===== config.mk =====
export PLATFORM = ihp-sg13g2
export DESIGN_NAME = timer_counter
export DESIGN_NICKNAME = d
export VERILOG_FILES = /design/src/rtl/timer_counter_pkg.sv /design/src/rtl/timer_counter.sv
export SDC_FILE = /design/constraint.sdc
export NUM_CORES = 1
export LEC_CHECK = 0
export ABC_AREA = 1
export BUFFER_PORTS_ARGS = -buffer_cell sg13g2_buf_2
export CELL_PAD_IN_SITES_DETAIL_PLACEMENT = 1
export CELL_PAD_IN_SITES_GLOBAL_PLACEMENT = 2
export CORE_MARGIN = 20
export CORE_UTILIZATION = 28
export DETAILED_ROUTE_END_ITERATION = 10
export HOLD_SLACK_MARGIN = 0.08
export PLACE_DENSITY = 0.65
export SYNTH_ARGS = -nofsm -noshare
export SYNTH_HDL_FRONTEND = slang
export SYNTH_SLANG_ARGS = --single-unit

===== constraint.sdc =====
create_clock -name clk -period 3.6 [get_ports clk]
set_clock_uncertainty 0.1 [all_clocks]
set_input_delay 0.72 -clock clk [delete_from_list [all_inputs] [get_ports clk]]
set_output_delay 0.72 -clock clk [all_outputs]
set_load 0.05 [all_outputs]

===== src/rtl/timer_counter_pkg.sv =====
// timer_counter_pkg: shared encodings for the timer/counter block
//   state_t      FSM state encoding (IDLE, LOAD, CNT, INT)
//   ADDR_*       word offsets of CTRL, PRESET and COUNT
//   CTRL_*       bit positions inside CTRL (Enable, Mode, IM)
//   MODE_*       Mode field codes
package timer_counter_pkg;

    typedef enum logic [1:0] {
        S_IDLE = 2'd0,
        S_LOAD = 2'd1,
        S_CNT  = 2'd2,
        S_INT  = 2'd3
    } state_t;

    localparam logic [1:0] ADDR_CTRL   = 2'd0;
    localparam logic [1:0] ADDR_PRESET = 2'd1;
    localparam logic [1:0] ADDR_COUNT  = 2'd2;

    localparam int CTRL_W       = 4;
    localparam int CTRL_EN      = 0;
    localparam int CTRL_MODE_LO = 1;
    localparam int CTRL_MODE_HI = 2;
    localparam int CTRL_IM      = 3;

    localparam logic [1:0] MODE_ONESHOT = 2'b00;
    localparam logic [1:0] MODE_RELOAD  = 2'b01;

endpackage


===== src/rtl/timer_counter.sv =====
// timer_counter: memory-mapped down-counter with one-shot / auto-reload modes and a maskable IRQ
//   clk    system clock, all state updates on posedge
//   reset  synchronous active-high reset
//   Addr   word offset: 0 CTRL, 1 PRESET, 2 COUNT, 3 reserved
//   WE     write strobe, commits at the posedge where it is high
//   Din    write data
//   DOut   combinational read data for Addr
//   IRQ    irq_flag gated by CTRL.IM
module timer_counter
    import timer_counter_pkg::*;
(
    input  logic        clk,
    input  logic        reset,
    input  logic [1:0]  Addr,
    input  logic        WE,
    input  logic [31:0] Din,
    output logic [31:0] DOut,
    output logic        IRQ
);

    logic [CTRL_W-1:0] ctrl;
    logic [31:0]       preset;
    logic [31:0]       count;
    logic              irq_flag;
    state_t            state;
    logic              wr_ctrl;
    logic              wr_preset;
    logic              enable;
    logic              reload;

    assign wr_ctrl   = WE && Addr == ADDR_CTRL;
    assign wr_preset = WE && Addr == ADDR_PRESET;
    assign enable    = ctrl[CTRL_EN];
    assign reload    = ctrl[CTRL_MODE_HI:CTRL_MODE_LO] == MODE_RELOAD;
    assign IRQ       = irq_flag & ctrl[CTRL_IM];

    always_comb begin
        DOut = Addr == ADDR_CTRL   ? {{(32-CTRL_W){1'b0}}, ctrl} :
               Addr == ADDR_PRESET ? preset :
               Addr == ADDR_COUNT  ? count  : 32'd0;
    end

    // Later non-blocking assignments win: the FSM's irq_flag set on INT entry
    // is placed after the write-clear so no interrupt is lost.
    always_ff @(posedge clk) begin
        if (reset) begin
            ctrl     <= '0;
            preset   <= '0;
            count    <= '0;
            irq_flag <= 1'b0;
            state    <= S_IDLE;
        end else begin
            if (wr_preset)
                preset <= Din;
            if (wr_ctrl)
                ctrl <= Din[CTRL_W-1:0];
            else if (state == S_INT && !reload)
                ctrl[CTRL_EN] <= 1'b0;
            if (wr_ctrl || wr_preset)
                irq_flag <= 1'b0;
            case (state)
                S_IDLE: if (enable) state <= S_LOAD;
                S_LOAD: begin
                    if (!enable) begin
                        state <= S_IDLE;
                    end else begin
                        count <= preset;
                        state <= S_CNT;
                    end
                end
                S_CNT: begin
                    if (!enable) begin
                        state <= S_IDLE;
                    end else if (count != 32'd0) begin
                        count <= count - 32'd1;
                    end else begin
                        state    <= S_INT;
                        irq_flag <= 1'b1;
                    end
                end
                S_INT: begin
                    if (reload) begin
                        state    <= S_LOAD;
                        irq_flag <= 1'b0;
                    end else begin
                        state <= S_IDLE;
                    end
                end
            endcase
        end
    end

endmodule


==> reports/metrics.yaml, run 1 <==
cts_setup_buffers: 0
synthCells: 580
drc_errors: 0
drive_above_1_share_pct: 15.3
cts_root_buf: "buf_8"
cp.arrival_ps: 1870
wl_um: 18700
antenna_cells: 0
initial_core_util_pct: 28.7
clock-sinks: 71
ys_top_cells_by_area: "dfrbpq_1 45%, o21ai_1 13%, nand2_1 8.8%, a21oi_1 8.2%, inv_1 6.0%"
drv_fanout: 1
ys_ff_latch: 71
synth_flop_cell: "dfrbpq_1"
violations: "max-fanout violations"
cellPowerDensity_nw_per_um2: 225
grt_use_total_pct: 6.27
post-synth-top-area-cell: "dfrbpq_1"
min_period_ps: 2690
io-pin-count: 70
rows: 43
fmax_mhz: 372
synth.most_common_cell: "o21ai_1"
path_class: "in -> out"
cts_tree: "built"
taps: 0
startpoint_type: "primary input"
dpl.cell_count: 732
syn_area_sq_um: 7750
hold_viol: 0
period_share_pct: 74.7
yosysWarnings: 1
dr.first_iter.drc_count: 134
core_area_sq_um: 27000
clk_pin_slew_worst_paths_ps: 30
dr_wl_metal3_um: 8430
wl_metal2_um: 10200
dieArea_sq_um: 42600
first_global_vias: 4669
syn_to_final_growth_pct: 25.0
clock_path_buffers: 2
synth.avg_cell_area_sq_um: 13.4
ant_nets: 0
clk_latency_ps: 310
antenna_found_initial: 0
grt_first_pass_wirelength_um: 30100
critPathBufInv: 5
cp.required_ps: 2780
crit_start: "Addr[0]"
finalSetupViolCount: 0
slew_violations: 0
cts_resized: 0
dr.pass1.iters: 4
slew_headroom_pct: 80.1
status: "complete, but fails checks"
yosys.area.top_type_share_pct: 44.9
yosysUniqueCellTypes: 30
power_leakage_nw: 1050
cp_max_fo: 8
synth_seq_area_share_pct: 44.9
grt_overflow: 0
gp_congestion: 0.501
via_per_inst: 5.39
topRoutingLayerUsed: "Metal4"
ir_drop_v: 0.00684
setup_tns_ps: 0
numCtsBuffers: 17
min_path_type: "reg -> reg"
fin_cells: 758
routed-wl-metal4_um: 118
tightest_slew_ps: 499
rsz0062_at_grt: "no"
dpl.hpwl_um: 14900
die_w_um: 206
endpoint_kind: "output port"
max_cap_viol_count: 0
synth_common_cells: "113 x o21ai_1, 94 x nand2_1, 86 x inv_1, 71 x dfrbpq_1, 70 x a21oi_1"
fin_nets: 788
htree_levels: 4
crit_slowest_cell: "nor2_1"
r2r-start: "count[0]"
die_h_um: 206
crit_family: "buffers and inverters"
port_buffers: 69
hp-start: "count[16]"
wl_per_cell_um: 24.7
grt_max_degree: 17
vias: 4086
fillCellCount: 2056
cts_hold_buf: 0
cp_cell_sequence: "buf_2 -> inv_1 -> nor2_1 -> buf_1 -> buf_1 -> nand2_1 -> o21ai_1 -> buf_2"
power.total_w: 0.00218
slowest_delay_ps: 260
==> final timing paths <==
| kind | endpoint | slack, ps | cells after the start |
|---|---|---|---|
| hold / removal | count[16] | 210 | 2 |
| setup reg to reg | count[17] | 1150 | 13 |
| hold reg to reg | count[16] | 210 | 2 |
| setup / recovery | DOut[14] | 910 | 8 |
==> cells by family (layout without fill, tap and decap cells) <==
group	count (synthesis)	in the layout	synth area share, %
AO/OA/AOI/OAI	195	195	23.4
AND/OR/NAND/NOR	189	189	20.4
buffers and inverters	119	227	10.3
flip-flops	71	71	44.9
XOR/XNOR	5	5	0.936
other	1	71	0.0936
==> flip-flops by register name (all words and copies together) (netlist names) <==
register and cells:
count 32, preset 32, ctrl 4, state 2, irq_flag 1
==> worst min-delay path, cell delays in order (launching register included) <==
cell and delay, ps:
dfrbpq_1 180, nand2_1 40, a21oi_1 50
==> power by group <==
group	switching [W]	internal, W
clock	0.000296	0.000673
sequential	0.0000115	0.00109
combinational	0.0000713	0.0000344
total	0.000378	0.00180
==> per-stage QoR <==
stage,setup WS (ps),utilization (%),hold slack (ps),cell area [sq um]
floorplan,1110,-,175,8260
global placement,932,32.9,201,8890
detailed placement,856,32.9,206,8890
CTS,852,35.9,215,9690
global route,707,35.9,246,9690
finish,912,35.9,207,9690
==> layer usage <==
| layer | GRT usage [%] | up-vias |
|---|---|---|
| Metal1 | - | 2233 |
| Metal2 | 15.6 | 1832 |
| Metal3 | 10.1 | 21 |
| Metal4 | 0 | 0 |
| Metal5 | 0 | - |
==> cell usage in the layout (no fill, tap or decap) <==
| master | instances |
|---|---|
| buf_2 | 69 |
| a22oi_1 | 5 |
| inv_1 | 95 |
| nor2_1 | 25 |
| nor4_1 | 3 |
| nand2_1 | 94 |
| nor2_2 | 6 |
| buf_8 | 1 |
| and2_1 | 1 |
| tiehi | 71 |
| nor2b_2 | 1 |
| dfrbpq_1 | 71 |
| xnor2_1 | 5 |
| nand3b_1 | 1 |
| buf_16 | 16 |
| and3_1 | 1 |
| buf_1 | 45 |
| nand3_1 | 23 |
| nand2_2 | 12 |
| o21ai_1 | 113 |
| a21oi_1 | 70 |
| inv_4 | 1 |
| a21oi_2 | 6 |
| a21o_1 | 1 |
| nand2b_1 | 6 |
| nor2b_1 | 3 |
| nor3_2 | 4 |
| nand4_1 | 3 |
| nor3_1 | 6 |
==> final cells by class <==
type,instances,area (sq um),area share [%]
Multi-Input combinational cell,389,3470,35.8
Clock inverter,9,49.0,0.505
Inverter,87,479,4.94
Timing Repair Buffer,114,953,9.83
Tie cell,71,515,5.32
Clock buffer,17,749,7.73
Sequential cell,71,3480,35.9
No activity file was read; power rests on OpenSTA's default activity.
==> inputs of run 2 (changes only) <==
==> constraint.sdc (replaced) <==
create_clock -name clk -period 2.55 [get_ports clk]
set_clock_uncertainty 0.1 [all_clocks]
set_input_delay 0.51 -clock clk [delete_from_list [all_inputs] [get_ports clk]]
set_output_delay 0.51 -clock clk [all_outputs]
set_load 0.05 [all_outputs]
==> run 2 against run 1 <==
  * Power up 41%
  * Clock power up 41%
  * Count of clock-buffer cells in the layout unchanged
  * Hold slack about the same
  * Global-route usage about the same
  * Worst setup slack worse by 570 ps
  * Register-to-register slack worse by 810 ps
  * The flow still finishes with violations (max-fanout violations)
  * First-iteration DRC count down 24%
==> reports/metrics.yaml, run 2 (synthesis results as in run 1) <==
cts_tree: "built"
htree_levels: 4  # unchanged
wl_um: 19200  # +2.3%
drc_errors: 0  # unchanged
top_regs: "count: 32 flops, preset: 32 flops, ctrl: 4 flops"
antenna_cells: 0  # unchanged
fin_util_pct: 36.2  # +0.30 points
fillCellCount: 2038  # -0.88%
hold_path_depth: 2  # unchanged
dpl.hpwl_um: 15200  # +1.8%
cts_root_buf: "buf_8"
hold_viol: 0  # unchanged
routed-wl-metal4_um: 79  # -33%
vias: 4098  # +0.29%
power.total_w: 0.00308  # +41%
r2r_cells: 13  # unchanged
dr.first_iter.drc_count: 102  # -24%
min_path_type: "reg -> reg"
cellPowerDensity_nw_per_um2: 315  # +40%
power_leakage_nw: 1050  # about the same
ant_nets: 0  # unchanged
port_buffers: 69  # unchanged
gp_congestion: 0.506  # +0.98%
wl_per_cell_um: 25.0  # +1.4%
via_per_inst: 5.36  # -0.62%
fmax_mhz: 453
grt_max_degree: 17  # unchanged
clk_latency_ps: 300  # about the same
clock-sinks: 71  # unchanged
violations: "max-fanout violations"
layout_commonest_cell: "o21ai_1"
cp.required_ps: 2620  # -160 ps
cts_hold_buf: 0  # unchanged
slew_headroom_pct: 88.1  # +8.0 points
status: "complete, but fails checks"
cp.arrival_ps: 2280  # +410 ps
die_h_um: 206  # unchanged
io-pin-count: 70  # unchanged
drive_above_1_share_pct: 15.9  # +0.64 points
drv_fanout: 1  # unchanged
antenna_found_initial: 0  # unchanged
cts_resized: 0  # unchanged
first_global_vias: 4606  # -1.3%
grt_use_total_pct: 6.31  # +0.042 points
ir_drop_v: 0.00441  # -36%
taps: 0  # unchanged
period_share_pct: 86.6
initial_core_util_pct: 28.7  # unchanged
endpoint_kind: "flip-flop"
clk_pin_slew_worst_paths_ps: 30  # about the same
syn_to_final_growth_pct: 26.0
die_w_um: 206  # unchanged
numCtsBuffers: 17  # unchanged
rsz0062_at_grt: "no"
cp_max_fo: 8  # unchanged
fin_cells: 765  # +0.92%
dpl.cell_count: 735  # +0.41%
finalSetupViolCount: 0  # unchanged
dieArea_sq_um: 42600  # unchanged
slew_violations: 0  # unchanged
grt_overflow: 0  # unchanged
wl_metal2_um: 10500  # +2.9%
min_period_ps: 2210
path_class: "reg -> reg"
final_cell_mix: "113 x o21ai_1, 95 x inv_1, 94 x nand2_1"
setup_tns_ps: 0  # unchanged
dr_wl_metal3_um: 8600  # +2.0%
rows: 43  # unchanged
clock_path_buffers: 2  # unchanged
core_area_sq_um: 27000  # unchanged
max_cap_viol_count: 0  # unchanged
tightest_slew_ps: 298  # -201 ps
grt_first_pass_wirelength_um: 30200  # +0.41%
dr.pass1.iters: 4  # unchanged
startpoint_type: "flip-flop"
fin_nets: 795  # +0.89%
[run 2: changes by cell type in the layout (fill, tap and decap cells not counted), sizes merged]
cell / before / now
buf: 131 / 138
[run 2: final timing paths]
check / from / end / slack [ps]
setup / recovery: count[0] / count[4] / 340
hold / removal: count[16] / count[16] / 210
setup reg to reg: count[0] / count[4] / 340
hold reg to reg: count[16] / count[16] / 210
[run 2: layout make-up]
| class | count | area (sq um) | area share, % |
|---|---|---|---|
| clock buffer | 17 | 749 | 7.67 |
| clock inverter | 9 | 49.0 | 0.501 |
| inverter | 87 | 479 | 4.90 |
| multi-input combinational | 389 | 3470 | 35.5 |
| sequential | 71 | 3480 | 35.6 |
| tie | 71 | 515 | 5.27 |
| timing repair buffer | 121 | 1030 | 10.6 |
[run 2: critical path, cell delays in order (launching register included)]
cell and delay (ps):
dfrbpq_1 230, nor2_2 100, nand4_1 160, nor3_2 160, nand4_1 130, buf_2 120
nor3_2 120, nand4_1 200, nand2_1 100, nand2_2 180, buf_4 150, buf_1 150
o21ai_1 120, a21oi_1 50
[run 2: layer usage]
layer	global-route usage, %	up-vias	share of wire, %
Metal5	0	-	0
Metal4	0	0	0.41
Metal3	10.5	17	45
Metal2	15.2	1827	55
Metal1	-	2254	-
[run 2: through the flow]
step	instance area, sq um	hold WS [ps]	setup slack, ps
final	9770	206	343
after global routing	9770	233	99.0
after CTS	9740	213	51.4
after detailed placement	8940	204	55.5
after global placement	8940	198	117
after floorplan	8260	175	481
[run 2: report_power, final]
group	internal, W	total (W)	switching (W)
registers	0.00154	0.00156	0.0000168
logic	0.0000517	0.000155	0.000103
clock network	0.000949	0.00137	0.000416
[run 2: repair_timing]
item / CTS / global route
endpoints found under the setup margin: 0 / 27
setup buffers: 0 / 4
endpoints found under the hold margin: 0 / 0
==> inputs of run 3 (changes only) <==
==> constraint.sdc (replaced) <==
create_clock -name clk -period 2.3 [get_ports clk]
set_clock_uncertainty 0.1 [all_clocks]
set_input_delay 0.46 -clock clk [delete_from_list [all_inputs] [get_ports clk]]
set_output_delay 0.46 -clock clk [all_outputs]
set_load 0.05 [all_outputs]
==> run 3 against run 2 <==
  * The flow still finishes with violations (max-fanout violations)
  * Final area increased by 0.58%
  * Sequential power increased by 11%
  * Hold slack improved by 11 ps
  * Sequential share of layout area decreased by 0.20 points
  * Power increased by 11%
  * Via count increased by 2.0%
  * Maximum frequency increased by 13%
  * First-iteration DRC count decreased by 9.8%
  * Worst setup slack improved by 1.5 ps
  * Non-clock buffer count increased by 9
  * Flip-flop and latch count unchanged
  * Register-to-register slack about the same
  * Highest routed layer unchanged
==> reports/metrics.yaml, run 3 (synthesis results as in run 1) <==
status: "complete, but fails checks"
violations: "max-fanout violations"
clk_pin_slew_worst_paths_ps: 30  # about the same
htree_levels: 4  # unchanged
grt_use_metal2_pct: 15.6  # +0.42 points
die_w_um: 206  # unchanged
io-pin-count: 70  # unchanged
setup_tns_ps: 0  # unchanged
core_area_sq_um: 27000  # unchanged
cellPowerDensity_nw_per_um2: 347  # +10%
port_buffers: 69  # unchanged
dr.first_iter.drc_count: 92  # -9.8%
min_period_ps: 1960  # -252 ps
syn_to_final_growth_pct: 26.8
period_share_pct: 85.0  # -1.5 points
grt_max_degree: 17  # unchanged
grt_use_metal3_pct: 10.3  # -0.20 points
busiest_layer: "Metal2"
setup_slack_ps: 344  # +1.54 ps
cts_hold_buf: 0  # unchanged
dr.pass1.iters: 4  # unchanged
cts_setup_buffers: 0  # unchanged
antenna_found_initial: 0  # unchanged
wl_um: 19400  # +1.3%
numCtsBuffers: 17  # unchanged
via_per_inst: 5.40  # +0.79%
r2r_setup_slack_ps: 340  # about the same
cp.required_ps: 2370  # -250 ps
fillCellCount: 2036  # -0.098%
fin_nets: 804  # +1.1%
fmax_mhz: 511  # +13%
hold_viol: 0  # unchanged
grtUsagemetal4_pct: 0.0633  # +0.063 points
grt_overflow: 0  # unchanged
layout_commonest_cell: "o21ai_1"
rows: 43  # unchanged
drive_above_1_share_pct: 16.1  # +0.20 points
grt_first_pass_wirelength_um: 30200  # about the same
hp-start: "count[16]"
cts_resized: 0  # unchanged
endpoint_kind: "flip-flop"
power_leakage_nw: 1040  # -0.65%
antenna_cells: 0  # unchanged
post-place-ws_ps: 317  # +262 ps
taps: 0  # unchanged
r2r_cells: 12  # -1
initial_core_util_pct: 28.7  # unchanged
hold_path_depth: 2  # unchanged
slew_violations: 0  # unchanged
cts_root_buf: "buf_8"
clock_path_buffers: 2  # unchanged
regToRegEndpoint: "count[10]"
finalSetupViolCount: 0  # unchanged
slew_headroom_pct: 87.1  # -1.0 points
min_to: "count[16]"
first_global_vias: 4542  # -1.4%
path_class: "reg -> reg"
ir_drop_v: 0.00574  # +30%
cp.arrival_ps: 2030  # -250 ps
die_h_um: 206  # unchanged
dieArea_sq_um: 42600  # unchanged
gp_congestion: 0.509  # +0.59%
r2r-start: "count[1]"
final_cell_mix: "113 x o21ai_1, 95 x inv_1, 94 x nand2_1"
wl_per_cell_um: 25.1  # +0.17%
min_path_type: "reg -> reg"
rsz0062_at_grt: "no"
drc_errors: 0  # unchanged
vias: 4179  # +2.0%
tightest_slew_ps: 323  # +25.2 ps
clock-sinks: 71  # unchanged
max_cap_viol_count: 0  # unchanged
drv_fanout: 1  # unchanged
clk_latency_ps: 300  # about the same
grt_use_total_pct: 6.36  # +0.051 points
cp_max_fo: 8  # unchanged
dpl.hpwl_um: 15500  # +1.8%
top_regs: "count: 32 flops, preset: 32 flops, ctrl: 4 flops"
startpoint_type: "flip-flop"
cts_tree: "built"
ant_nets: 0  # unchanged
## run 3: cell count changes in the layout (fill, tap and decap cells not counted)
cell   change
buf_2      +4
buf_8      -1
buf_1      +6
## run 3: stage by stage
stage                     area (sq um)  util, %  total power [W]  std cells  hold slack, ps
after floorplan                   8260        -          0.00184        650             175
after global placement            9030     33.5          0.00192        748             201
after detailed placement          9030     33.5          0.00192        748             210
after CTS                         9830     36.4          0.00346        774             182
after global routing              9830     36.4          0.00353        774             200
final                             9830     36.4          0.00341        774             217
## run 3: how the worst max path moves through the flow
stage | slack [ps] | startpoint | depth (start not counted) | end
after detailed placement | 320 | Addr[0] | 8 | DOut[22]
after CTS | 310 | Addr[0] | 8 | DOut[23]
after floorplan | 330 | Addr[1] | 5 | DOut[10]
final | 340 | count[1] | 12 | count[10]
after global routing | 150 | count[1] | 12 | count[10]
after global placement | 340 | Addr[0] | 8 | DOut[26]
## run 3: layout make-up
cell class                      instances  area [sq um]  area share (%)
Tie cell                               71           515            5.24
Timing Repair Buffer                  130          1090            11.1
Sequential cell                        71          3480            35.4
Clock inverter                          9          49.0           0.498
Multi-Input combinational cell        389          3470            35.3
Clock buffer                           17           749            7.62
Inverter                               87           479            4.87
## run 3: routing by layer
layer / up-vias / routed length (um)
Metal2: 1882 / 10600
Metal1: 2273 / -
Metal5: - / 0
Metal4: 0 / 187
Metal3: 24 / 8660
## run 3: power by group
| part | switching [W] | internal [W] |
|---|---|---|
| Combinational | 0.000115 | 0.0000569 |
| Clock | 0.000458 | 0.00105 |
| Sequential | 0.0000181 | 0.00171 |
## run 3: worst max-delay path, stage by stage (launching register included)
cell,delay (ps)
dfrbpq_1,220
nor2_2,90
nand4_1,150
nor3_2,160
nand4_1,220
nor3_2,140
nand4_1,150
nand2_1,90
nand2_2,60
buf_2,130
buf_1,150
o21ai_1,120
a21oi_1,50
